--- config.mk ---
export PLATFORM = asap7
export DESIGN_NAME = uart_tx_flat
export DESIGN_NICKNAME = d
export VERILOG_FILES = /design/src/rtl/uart_tx_if.sv /design/src/rtl/uart_tx.sv /design/src/flat_wrapper.sv
export SDC_FILE = /design/constraint.sdc
export NUM_CORES = 1
export LEC_CHECK = 0
export BUFFER_PORTS_ARGS = -buffer_cell BUFx4_ASAP7_75t_R
export CAP_MARGIN = 0
export CORE_MARGIN = 2
export CORE_UTILIZATION = 38
export CORNER = BC
export DETAILED_ROUTE_END_ITERATION = 10
export GPL_TIMING_DRIVEN = 1
export PLACE_DENSITY = 0.62
export SLEW_MARGIN = 20
export SYNTH_ARGS = -nofsm -noshare
export SYNTH_HDL_FRONTEND = slang
export SYNTH_SLANG_ARGS = --single-unit
--- constraint.sdc ---
# times in ps, capacitances in fF
create_clock -name clk -period 370 [get_ports clk]
set_input_delay 37 -clock clk [delete_from_list [all_inputs] [get_ports clk]]
set_output_delay 37 -clock clk [all_outputs]
set_load 1 [all_outputs]
--- src/rtl/uart_tx_if.sv ---
// Word-request handshake and serial-line signals of the UART transmitter.
// The control side uses the master modport; uart_tx uses the slave modport.
interface uart_tx_if;
  logic [7:0] data_in;
  logic       tx_start;
  logic       tx;
  logic       busy;
  logic       tx_done;
  logic [2:0] curr_state;

  modport master (
    output data_in, tx_start,
    input  tx, busy, tx_done, curr_state
  );

  modport slave (
    input  data_in, tx_start,
    output tx, busy, tx_done, curr_state
  );
endinterface

--- src/rtl/uart_tx.sv ---
// UART transmitter: start bit, 8 data bits LSB first, parity bit, STOP_BITS stop bits.
// Every output comes straight from a flop, so tx cannot glitch between bits.
module uart_tx #(
  parameter int BAUD_RATE = 4,
  parameter int PARITY    = 0,
  parameter int STOP_BITS = 1
) (
  input logic       clk,
  input logic       reset,
  uart_tx_if.slave  bus
);

  localparam int CW = $clog2(2 * STOP_BITS * BAUD_RATE + 1);
  localparam logic [CW-1:0] BIT_LAST  = CW'(2 * BAUD_RATE - 1);
  localparam logic [CW-1:0] STOP_LAST = CW'(STOP_BITS * 2 * BAUD_RATE - 1);

  typedef enum logic [2:0] {
    ST_INIT  = 3'd0,
    ST_IDLE  = 3'd1,
    ST_START = 3'd2,
    ST_DATA  = 3'd3,
    ST_PAR   = 3'd4,
    ST_STOP  = 3'd5
  } state_t;

  function automatic logic parity_of(input logic [7:0] d);
    if (PARITY == 0) return ^d;
    else             return ~^d;
  endfunction

  state_t        state_q, state_d;
  logic [CW-1:0] cnt_q, cnt_d;
  logic [2:0]    bit_idx_q, bit_idx_d;
  logic [7:0]    shift_q, shift_d;
  logic          par_q, par_d;
  logic          tx_q, tx_d;
  logic          tx_done_q, tx_done_d;
  logic          busy_q, busy_d;
  logic          bit_end;

  // Next-state, next-output computation; tx_d is the level shown after the coming edge.
  always_comb begin
    state_d   = state_q;
    cnt_d     = cnt_q;
    bit_idx_d = bit_idx_q;
    shift_d   = shift_q;
    par_d     = par_q;
    tx_d      = tx_q;
    tx_done_d = 1'b0;
    bit_end   = (cnt_q == BIT_LAST);
    case (state_q)
      ST_INIT: begin
        state_d = ST_IDLE;
        tx_d    = 1'b1;
      end
      ST_IDLE: begin
        tx_d = 1'b1;
        if (bus.tx_start) begin
          shift_d   = bus.data_in;
          par_d     = parity_of(bus.data_in);
          cnt_d     = '0;
          bit_idx_d = 3'd0;
          state_d   = ST_START;
          tx_d      = 1'b0;
        end else begin
          cnt_d = '0;
        end
      end
      ST_START: begin
        if (bit_end) begin
          cnt_d     = '0;
          bit_idx_d = 3'd0;
          state_d   = ST_DATA;
          tx_d      = shift_q[0];
        end else begin
          cnt_d = cnt_q + CW'(1);
        end
      end
      ST_DATA: begin
        if (bit_end) begin
          cnt_d   = '0;
          shift_d = shift_q >> 1;
          if (bit_idx_q == 3'd7) begin
            state_d = ST_PAR;
            tx_d    = par_q;
          end else begin
            bit_idx_d = bit_idx_q + 3'd1;
            tx_d      = shift_q[1];
          end
        end else begin
          cnt_d = cnt_q + CW'(1);
        end
      end
      ST_PAR: begin
        if (bit_end) begin
          cnt_d   = '0;
          state_d = ST_STOP;
          tx_d    = 1'b1;
        end else begin
          cnt_d = cnt_q + CW'(1);
        end
      end
      ST_STOP: begin
        tx_d = 1'b1;
        // Stop phase spans all stop bits with one counter run, hence the wider counter.
        if (cnt_q == STOP_LAST) begin
          cnt_d     = '0;
          state_d   = ST_IDLE;
          tx_done_d = 1'b1;
        end else begin
          cnt_d = cnt_q + CW'(1);
        end
      end
      default: begin
        state_d   = ST_INIT;
        cnt_d     = '0;
        bit_idx_d = 3'd0;
        tx_d      = 1'b1;
      end
    endcase
    busy_d = (state_d != ST_IDLE);
  end

  // State and output registers with synchronous active-low reset.
  always_ff @(posedge clk) begin
    if (!reset) begin
      state_q   <= ST_INIT;
      cnt_q     <= '0;
      bit_idx_q <= 3'd0;
      shift_q   <= 8'd0;
      par_q     <= 1'b0;
      tx_q      <= 1'b1;
      tx_done_q <= 1'b0;
      busy_q    <= 1'b1;
    end else begin
      state_q   <= state_d;
      cnt_q     <= cnt_d;
      bit_idx_q <= bit_idx_d;
      shift_q   <= shift_d;
      par_q     <= par_d;
      tx_q      <= tx_d;
      tx_done_q <= tx_done_d;
      busy_q    <= busy_d;
    end
  end

  assign bus.tx         = tx_q;
  assign bus.tx_done    = tx_done_q;
  assign bus.busy       = busy_q;
  assign bus.curr_state = state_q;

endmodule

--- src/flat_wrapper.sv ---
// flat-port wrapper written by rule: the top's interface ports become plain ports
module uart_tx_flat 
#(
  parameter int BAUD_RATE = 4,
  parameter int PARITY    = 0,
  parameter int STOP_BITS = 1
)
  (clk, reset, bus_data_in, bus_tx_start, bus_tx, bus_busy, bus_tx_done, bus_curr_state);
  uart_tx_if bus_i ();
  input logic clk;
  input logic reset;
  input wire logic [$bits(bus_i.data_in)-1:0] bus_data_in;
  input wire logic [$bits(bus_i.tx_start)-1:0] bus_tx_start;
  output wire logic [$bits(bus_i.tx)-1:0] bus_tx;
  output wire logic [$bits(bus_i.busy)-1:0] bus_busy;
  output wire logic [$bits(bus_i.tx_done)-1:0] bus_tx_done;
  output wire logic [$bits(bus_i.curr_state)-1:0] bus_curr_state;
  assign bus_i.data_in = bus_data_in;
  assign bus_i.tx_start = bus_tx_start;
  assign bus_tx = bus_i.tx;
  assign bus_busy = bus_i.busy;
  assign bus_tx_done = bus_i.tx_done;
  assign bus_curr_state = bus_i.curr_state;
  uart_tx #(.BAUD_RATE(BAUD_RATE), .PARITY(PARITY), .STOP_BITS(STOP_BITS)) u_core (.clk(clk), .reset(reset), .bus(bus_i));
endmodule
==> results of run 1 <==
cell usage after synthesis:
library cell   n  share of area
AO21x1         5          0.023
AO32x1         1         0.0061
NAND2x1       25           0.11
XOR2x2         1         0.0083
AOI21x1        1         0.0061
NOR2x1         3          0.014
XNOR2x2        8          0.067
OR3x1          5          0.023
INVx4          1         0.0045
BUFx2          1         0.0038
OR2x2          1         0.0045
AND2x2         6          0.027
AND5x1         1         0.0061
BUFx3          2         0.0091
OAI21x1        8          0.048
AND4x1         1         0.0053
OR4x1          5          0.026
OA21x2         7          0.037
AND3x1         6          0.027
AO22x1         1         0.0068
DFFHQNx1      22           0.33
BUFx6f         4          0.030
NOR3x1         1         0.0083
INVx5          1         0.0053
AOI221x1       1          0.011
BUFx12f        1          0.014
INVx1         14          0.032
INVx3          1         0.0038
OA211x2       14          0.085
OR5x1          2          0.012
layout by cell type (no fill, tap or decap), drive strengths merged:
| master | netlist | layout |
|---|---|---|
| XOR2 | 1 | 1 |
| XNOR2 | 8 | 8 |
| OA21 | 7 | 7 |
| OAI21 | 8 | 8 |
| AND4 | 1 | 1 |
| AO21 | 5 | 5 |
| OR5 | 2 | 2 |
| AND2 | 6 | 6 |
| NAND2 | 25 | 25 |
| AND5 | 1 | 1 |
| NOR2 | 3 | 3 |
| INV | 17 | 17 |
| AO32 | 1 | 1 |
| AOI21 | 1 | 1 |
| NOR3 | 1 | 1 |
| OR4 | 5 | 5 |
| AOI221 | 1 | 1 |
| OA211 | 14 | 14 |
| AO22 | 1 | 1 |
| OR3 | 5 | 5 |
| AND3 | 6 | 6 |
| DFFHQN | 22 | 22 |
| OR2 | 1 | 1 |
| BUF | 8 | 19 |
final cells by class:
cell class                 count  area [µm²]
fill                         252        25.9
multi-input combinational    103        10.9
clock buffer                   3       0.219
sequential                    22        6.42
inverter                      17       0.875
tap                           50        1.46
timing repair buffer          16        1.63
power by group through the flow:
stage	Combinational, W	Sequential [W]	Clock [W]
floorplan	0.0000489	0.000106	0
global placement	0.0000532	0.000109	0
detailed placement	0.0000532	0.000109	0
CTS	0.0000535	0.000105	0.0000400
global route	0.0000558	0.000106	0.0000420
finish	0.0000532	0.000105	0.0000389
layer usage:
layer | up-vias | track usage
M7 | - | 0
M6 | 0 | 0
M5 | 0 | 0.0103
M4 | 10 | 0.0159
M3 | 67 | 0.0630
M2 | 673 | 0.0749
M1 | 537 | -
kinds of logic (layout without fill, tap and decap cells):
logic type / Yosys count / in the layout
compound gates: 38 / 38
buf+inv: 25 / 36
flops: 22 / 22
simple gates: 56 / 56
xor+xnor: 9 / 9
registers in the layout (all words and copies together) (netlist names):
name,cells
u_core.bus.tx,1
u_core.bit_idx_q,3
u_core.shift_q,8
u_core.bus.tx_done,1
u_core.par_q,1
u_core.bus.busy,1
u_core.bus.curr_state,3
u_core.cnt_q,4
worst max-delay path by stage:
stage,startpoint,end,slack [ps],cells past startpoint
floorplan,u_core.bus.curr_state[2]$_SDFF_PN0_,u_core.bit_idx_q[2]$_SDFFE_PN0P_,202,7
CTS,u_core.bus.curr_state[2]$_SDFF_PN0_,u_core.bus.tx$_SDFFE_PN1P_,149,5
global placement,u_core.bus.curr_state[2]$_SDFF_PN0_,u_core.bus.tx$_SDFFE_PN1P_,152,5
global route,u_core.bus.curr_state[2]$_SDFF_PN0_,u_core.bus.tx$_SDFFE_PN1P_,141,5
finish,u_core.bus.curr_state[2]$_SDFF_PN0_,u_core.bus.tx$_SDFFE_PN1P_,151,5
detailed placement,u_core.bus.curr_state[2]$_SDFF_PN0_,u_core.bus.tx$_SDFFE_PN1P_,149,5
stage by stage:
stage	hold slack, ps	setup slack [ps]	std cells	total power, W	area [µm²]
final	20.2	151	211	0.000198	21.5
after CTS	18.8	149	211	0.000199	21.5
after global routing	20.6	141	211	0.000204	21.5
after global placement	48.6	152	208	0.000162	21.3
after floorplan	42.7	202	150	0.000155	19.3
after detailed placement	48.6	149	208	0.000162	21.3
==> results by group, run 1 <==
Place
  – GP Congestion: 0.494
  – DP HPWL: 251 µm
  – Buffers on Ports: 16

Timing
  – Unrepaired setup endpoints after global routing: no
  – Max Fclk: 4.56 GHz
  – Relative slew slack: 0.636
  – Final Cycle Share: 0.593
  – Slew of the pin with the lowest slew margin: between 100 and 150 ps
  – Minimum clock period: 219 ps
  – Fin. max-slew vios: 0
  – Final setup fails: 0
  – Clk_skew: 3.20 ps
  – Final Hold Vio Count: 0
  – Setup Total Neg Slack: 0 ps

Clocking
  – Hold buffers post-CTS: 0
  – Setup bufs post-CTS: 0
  – CTS resizes: 0
  – H-tree level count: 1
  – Root Driver: BUFx2
  – Clk pin slew, worst setup/hold paths: 28 ps
  – Num CTS Buffers: 3
  – Clock Path Buffers: 2
  – Clock latency on the worst-skew pair: 36 ps
  – CTS tree: done
  – Sink Count: 22

Detailed routing
  – Vias per cell: 6.10
  – DR vias: 1287
  – DR WL M4: 32 µm
  – DR DRC count: 0
  – M2 wire length: approximately 140 µm
  – DR WL M3: 151 µm
  – Remaining antenna violation count: 0
  – Highest Signal Layer: M5
  – Wire length per cell: roughly 1.6 µm
  – Detailed Route Iter0 Violations: 18
  – First-pass iteration count of the detailed router: 3
  – WL final: 330 µm

Synth
  – Cell count after synthesis: 150
  – Largest family of logic cells by synthesized area: simple AND/OR/NAND/NOR gates
  – Syn_area_per_cell: 0.128 µm²
  – Post-synthesis adder-cell area fraction: 0
  – Synth warnings: 1
  – Fraction of the mapped netlist area in compound gates: 0.223
  – Post-synthesis cell type count: 30
  – FF+latch count, synth: 22
  – Xor/xnor cell area share of the yosys netlist: 0.0749
  – Synth Cell Area: 19.3 µm²
  – Sequential-to-total area share from yosys stat: 0.333
  – Syn nets: 161
  – Simple-gate portion of the synthesized area: 0.267

Worst setup path
  – Crit path kind: reg2reg
  – Critical path's top delay family: simple AND/OR/NAND/NOR gates
  – Crit path top cell by count: OR3x1
  – CP max stage cell: DFFHQNx1
  – Reg2reg setup slack: about 150 ps
  – CP max stage delay: 67 ps
  – CP bufs+invs: 1
  – Critical Path AT: 247 ps
  – Worst r2r path cells: 5
  – Worst r2r src: u_core.bus.curr_state[2]$_SDFF_PN0_
  – Crit path capture type: flop
  – Crit Reg-Reg Endpoint: u_core.bus.tx$_SDFFE_PN1P_
  – Worst EP required: between 300 and 400 ps
  – Crit path max fanout: 17
  – Crit-path cells: INVx5 -> OR3x1 -> OR3x1 -> AO32x1 -> NAND2x1
  – Type of origin of the critical path: flop

Floorplan
  – Die H: 11.1 µm
  – Starting Density: 0.406
  – Core Region: 47.4 µm²
  – Width of the die: approximately 11 µm
  – # IOs: 17
  – Std-Cell Rows: 25
  – Die footprint: 124 µm²

Cells and area
  – Area Growth Syn to Fin: 11.5%
  – Share of post-route cells with drive strength above 1: 0.366
  – NumNets Final: 174
  – Post-layout util: 0.453
  – N_diodes: 0

Power and ir drop
  – Logic pwr share: 0.269
  – Switching power: slightly below 0.00006 W
  – Peak VDD IR: 1.59 mV
  – PwrDens: 9200 nW/µm²
  – Lkg Pwr: 13.2 nW
  – Sequential power share: 0.534
  – Power Internal: 0.000139 W
  – Sw Ratio: 0.294
  – Power share of the clock group: 0.197

Flow run
  – Max cap viols: 0

Global routing
  – Vias in the first global route: 1222
  – Largest net degree at the start of global routing: 19
  – GR Overflow Total: 0
  – Total Routing Usage GR: 0.0337
  – First-pass GRT wire length: ~560 µm

Min path
  – Hold Crit Endpoint: u_core.bus.tx$_SDFFE_PN1P_
  – HP Start: reset
  – Hold WC Path Type: in2reg
  – Worst hold path depth: 2

Run status
  – Status: finished clean
Note: power is estimated with default switching activity, not from simulation.
==> run 2: changes to the inputs <==
==> constraint.sdc (replaced) <==
# times in ps, capacitances in fF
create_clock -name clk -period 210 [get_ports clk]
set_input_delay 21 -clock clk [delete_from_list [all_inputs] [get_ports clk]]
set_output_delay 21 -clock clk [all_outputs]
set_load 1 [all_outputs]
==> run 2 against run 1 <==
Routed wire length increased by 3.3%. Worst hold slack got worse by 17 ps. Register-to-register slack got worse by 130 ps. Utilization increased by 0.86 points. Global-route usage increased by 0.15 points. Sequential power increased by 75%. Sequential share of layout area decreased by 0.56 points. Critical path depth unchanged. Clock skew decreased by 0.46 ps. Cell count increased by 1.9%. Combinational power increased by 86%. Highest routed layer unchanged.
==> results by group, run 2 (synthesized netlist as in run 1, its figures left out) <==
Run status
  – Status: finished clean

Detailed routing
  – WL final: 341 µm
  – M2 wire length: 149 µm
  – DR vias: 1294
  – Remaining antenna violation count: 0
  – First-pass iteration count of the detailed router: 3
  – DR WL M4: 22 µm
  – Wire length per cell: 1.59 µm
  – DR DRC count: 0
  – Detailed Route Iter0 Violations: 28
  – Vias per cell: 6.02
  – DR WL M3: 161 µm

Timing
  – Fin. max-slew vios: 0
  – Final Cycle Share: 0.889
  – Unrepaired setup endpoints after global routing: no
  – Final setup fails: 0
  – Clk_skew: 2.74 ps
  – Setup Total Neg Slack: 0 ps
  – Relative slew slack: 0.770
  – Slew of the pin with the lowest slew margin: about 74 ps
  – Max Fclk: 5.36 GHz
  – Final Hold Vio Count: 0
  – Minimum clock period: between 150 and 200 ps
  – Fin Hold WS: 3.46 ps

Worst setup path
  – Worst EP required: 239 ps
  – Crit path kind: reg2reg
  – Critical Path AT: 215 ps
  – Type of origin of the critical path: flop
  – Crit path capture type: flop
  – Crit path max fanout: 12
  – Crit. Startpoint: u_core.bus.curr_state[1]$_SDFF_PN0_
  – Reg2reg setup slack: 23 ps
  – Worst r2r src: u_core.bus.curr_state[1]$_SDFF_PN0_

Min path
  – HP Start: reset
  – Hold WC Path Type: in2reg

Cells and area
  – Most flop-heavy register: u_core.shift_q
  – Post-layout util: 0.462
  – Max FFs per register: 8
  – Largest regs: u_core.shift_q x8, u_core.cnt_q x4
  – Fin area: 21.9 µm²
  – NumNets Final: around 180
  – N_diodes: 0
  – Commonest non-fill, non-tap cell in the layout: NAND2x1
  – Commonest non-fill, non-tap cells in the layout: 25 x NAND2x1, 22 x DFFHQNx1, 16 x BUFx4
  – Share of post-route cells with drive strength above 1: 0.382
  – Area Growth Syn to Fin: 13.6%

Place
  – DP HPWL: 260 µm
  – Buffers on Ports: 16
  – GP Congestion: 0.492
  – Placed Area: 21.7 µm²

Floorplan
  – Die footprint: 124 µm²
  – # IOs: 17
  – Die H: about 11 µm
  – Std-Cell Rows: 25
  – Width of the die: between 10 and 15 µm
  – Core Region: 47.4 µm²
  – Starting Density: 0.406

Global routing
  – Largest net degree at the start of global routing: 19
  – First-pass GRT wire length: 570 µm
  – Total Routing Usage GR: 0.0352
  – GR Overflow Total: 0
  – Vias in the first global route: 1193

Power and ir drop
  – Peak VDD IR: 2.91 mV
  – Lkg Pwr: 13.8 nW
  – Total power: 0.000352 W
  – Sw Ratio: 0.294
  – Logic pwr share: 0.282
  – Switching power: 0.000103 W
  – Sequential power share: 0.523
  – PwrDens: 16100 nW/µm²
  – Power Internal: 0.000248 W
  – Power share of the clock group: 0.195

Clocking
  – CTS tree: done
  – H-tree level count: 1
  – Clk pin slew, worst setup/hold paths: 28 ps
  – Root Driver: BUFx2
  – Setup bufs post-CTS: 0
  – CTS resizes: 0
  – Num CTS Buffers: 3
  – Clock Path Buffers: 2
  – Sink Count: 22
  – Hold buffers post-CTS: 0
  – Clock latency on the worst-skew pair: between 30 and 40 ps

Flow run
  – Max cap viols: 0
==> run 2: changes by cell type in the layout (fill, tap and decap cells not counted) <==
| cell | before | now |
|---|---|---|
| BUFx3 | 0 | 3 |
| BUFx6f | 0 | 1 |
==> run 2: path summary, 6_finish.rpt <==
path | to | cells after the start
worst min-delay path | u_core.bus.tx$_SDFFE_PN1P_ | 2
worst min register to register | u_core.bit_idx_q[2]$_SDFFE_PN0P_ | 2
worst max-delay path | u_core.bit_idx_q[1]$_SDFFE_PN0P_ | 5
worst max register to register | u_core.bit_idx_q[1]$_SDFFE_PN0P_ | 5
==> run 2: routing by layer <==
| metal | vias up | share of wire | GRT usage |
|---|---|---|---|
| M7 | - | 0 | 0 |
| M4 | 10 | 0.065 | 0.0156 |
| M2 | 702 | 0.44 | 0.0806 |
| M6 | 0 | 0 | 0 |
| M3 | 37 | 0.47 | 0.0648 |
| M5 | 0 | 0.021 | 0.0103 |
| M1 | 545 | - | - |
==> run 2: area by class of cell <==
class / count / area (µm²)
Tap cell: 50 / 1.46
Clock buffer: 3 / 0.219
Timing Repair Buffer: 20 / 2.04
Multi-Input combinational cell: 103 / 10.9
Sequential cell: 22 / 6.42
Inverter: 17 / 0.875
Fill cell: 241 / 25.5
==> run 2: power by group through the flow <==
stage                     Sequential, W  Combinational, W   Clock, W
final                          0.000184         0.0000991  0.0000686
after global placement         0.000190         0.0000990          0
after CTS                      0.000184         0.0000997  0.0000685
after detailed placement       0.000190         0.0000995          0
after global routing           0.000185          0.000104  0.0000735
after floorplan                0.000186         0.0000862          0
==> run 2: through the flow <==
stage / std cells / setup slack (ps)
after detailed placement: 212 / 22.8
after global placement: 212 / 21.3
after CTS: 215 / 24.3
after floorplan: 150 / 42.2
final: 215 / 23.3
after global routing: 215 / 17.4
==> run 2: critical path, stage by stage, from the launching register on <==
cell      delay (ps)
DFFHQNx1          67
INVx3             24
AND3x1            35
NAND2x1           12
OA211x2           30
OAI21x1            9
==> run 3: changes to the inputs <==
--- a/config.mk
+++ b/config.mk
@@ -12,6 +12,7 @@
 export CORNER = BC
 export DETAILED_ROUTE_END_ITERATION = 10
 export GPL_TIMING_DRIVEN = 1
+export HOLD_SLACK_MARGIN = 8.0
 export PLACE_DENSITY = 0.62
 export SLEW_MARGIN = 20
 export SYNTH_ARGS = -nofsm -noshare
==> constraint.sdc (replaced) <==
# times in ps, capacitances in fF
create_clock -name clk -period 210 [get_ports clk]
set_input_delay 21 -clock clk [delete_from_list [all_inputs] [get_ports clk]]
set_output_delay 21 -clock clk [all_outputs]
set_load 5 [all_outputs]
==> run 3 against run 2 <==
Sequential power is essentially flat. Via count up 0.77%. Critical path depth unchanged. Utilization is 0.15 points higher. Sequential share of layout area shrank 0.097 points. Worst hold slack better by 11 ps. Clock power about the same. Global-route usage is essentially flat. Critical path type unchanged. Critical endpoint unchanged.
==> results by group, run 3 (synthesized netlist as in run 1, its figures left out) <==
Run status
  – Status: finished clean

Min path
  – Hold WC Path Type: in2reg

Timing
  – Final setup fails: 0
  – Final Hold Vio Count: 0
  – Unrepaired setup endpoints after global routing: no
  – Final Cycle Share: 0.889
  – Max Fclk: 5.36 GHz
  – Relative slew slack: 0.770
  – Clk_skew: about 2.8 ps
  – Setup Total Neg Slack: 0 ps
  – Worst setup margin: 23.3 ps
  – Minimum clock period: roughly 190 ps
  – Fin Hold WS: about 15 ps
  – Slew of the pin with the lowest slew margin: 73.7 ps
  – Fin. max-slew vios: 0

Flow run
  – Max cap viols: 0

Power and ir drop
  – Power share of the clock group: 0.191
  – Sw Ratio: 0.304
  – Switching power: 0.000109 W
  – Sequential power share: 0.515
  – Power Internal: 0.000249 W
  – Logic pwr share: 0.293
  – Peak VDD IR: 2.93 mV
  – PwrDens: between 15000 and 20000 nW/µm²
  – Lkg Pwr: 13.9 nW

Place
  – DP Worst Slack: between 20 and 25 ps
  – Buffers on Ports: 16
  – GP Congestion: 0.492
  – DP HPWL: ~260 µm

Floorplan
  – Std-Cell Rows: 25
  – Width of the die: 11.1 µm
  – Die footprint: 124 µm²
  – Starting Density: 0.406
  – Core Region: 47.4 µm²
  – # IOs: 17
  – Die H: 11.1 µm

Cells and area
  – FF+latch area: 6.42 µm²
  – Area Growth Syn to Fin: 14.0%
  – Largest regs: u_core.shift_q x8, u_core.cnt_q x4
  – N_diodes: 0
  – Area of the multi-input gates: 10.9 µm²
  – Commonest non-fill, non-tap cells in the layout: 25 x NAND2x1, 22 x DFFHQNx1, 16 x BUFx4
  – Commonest non-fill, non-tap cell in the layout: NAND2x1
  – Max FFs per register: 8
  – Most flop-heavy register: u_core.shift_q
  – NumNets Final: 179
  – Share of post-route cells with drive strength above 1: 0.386
  – Filler cells: ~240

Global routing
  – First-pass GRT wire length: between 500 and 600 µm
  – Total Routing Usage GR: 0.0352
  – Largest net degree at the start of global routing: 19
  – GR Overflow Total: 0
  – Vias in the first global route: 1198

Worst setup path
  – Crit path max fanout: 12
  – Crit path kind: reg2reg
  – Critical Path AT: 215 ps
  – Type of origin of the critical path: flop
  – Crit path capture type: flop
  – Worst EP required: 239 ps

Clocking
  – Clk pin slew, worst setup/hold paths: 28 ps
  – Root Driver: BUFx2
  – CTS tree: done
  – CTS resizes: 0
  – Clock Path Buffers: 2
  – H-tree level count: 1
  – Clock latency on the worst-skew pair: 35 ps
  – Sink Count: 22
  – Num CTS Buffers: 3

Detailed routing
  – Vias per cell: roughly 6.0
  – Wire length per cell: 1.58 µm
  – DR WL M3: 161 µm
  – DR WL M4: about 22 µm
  – Remaining antenna violation count: 0
  – DR DRC count: 0
  – DR vias: 1304
  – Detailed Route Iter0 Violations: 23
  – WL final: 341 µm
  – First-pass iteration count of the detailed router: 3
  – M2 wire length: 149 µm
## run 3: worst paths after layout
check                                       from  slack [ps]                                to  depth (start not counted)
max          u_core.bus.curr_state[1]$_SDFF_PN0_          23  u_core.bit_idx_q[1]$_SDFFE_PN0P_                          5
min                                        reset          15        u_core.bus.tx$_SDFFE_PN1P_                          3
max reg2reg  u_core.bus.curr_state[1]$_SDFF_PN0_          23  u_core.bit_idx_q[1]$_SDFFE_PN0P_                          5
min reg2reg     u_core.bit_idx_q[2]$_SDFFE_PN0P_          49  u_core.bit_idx_q[2]$_SDFFE_PN0P_                          2
## run 3: repair_timing
item	CTS	global route
hold endpoints to repair	1	0
setup buffers	0	0
hold buffers	1	0
## run 3: critical path: stages, from the launching register on
cell      delay (ps)
DFFHQNx1          67
INVx3             24
AND3x1            35
NAND2x1           12
OA211x2           30
OAI21x1            9
## run 3: stage by stage
stage	total power (W)	util	instances	instance area (µm²)
after floorplan	0.000278	-	150	19.3
after global placement	0.000295	0.457	212	21.7
after detailed placement	0.000295	0.457	212	21.7
after CTS	0.000358	0.463	216	22.0
after global routing	0.000368	0.463	216	22.0
final	0.000357	0.463	216	22.0
## run 3: layout make-up
class                      instances  share of cell area
inverter                          17              0.0398
multi-input combinational        103               0.495
clock buffer                       3             0.00996
tap                               50              0.0664
timing repair buffer              21              0.0963
sequential                        22               0.292
## run 3: power by group through the flow
| stage | clock (W) | sequential, W | combinational, W |
|---|---|---|---|
| 2_1_floorplan | 0 | 0.000186 | 0.0000914 |
| 6_report | 0.0000683 | 0.000184 | 0.000105 |
| 5_1_grt | 0.0000735 | 0.000185 | 0.000109 |
| 3_3_place_gp | 0 | 0.000190 | 0.000104 |
| 4_1_cts | 0.0000685 | 0.000184 | 0.000105 |
| 3_5_place_dp | 0 | 0.000190 | 0.000105 |
## run 3: layer usage
layer | global-route usage | vias to the layer above | share of wire
M5 | 0.0103 | 0 | 0.021
M4 | 0.0149 | 10 | 0.065
M6 | 0 | 0 | 0
M3 | 0.0648 | 41 | 0.47
M1 | - | 547 | -
M7 | 0 | - | 0
M2 | 0.0809 | 706 | 0.44
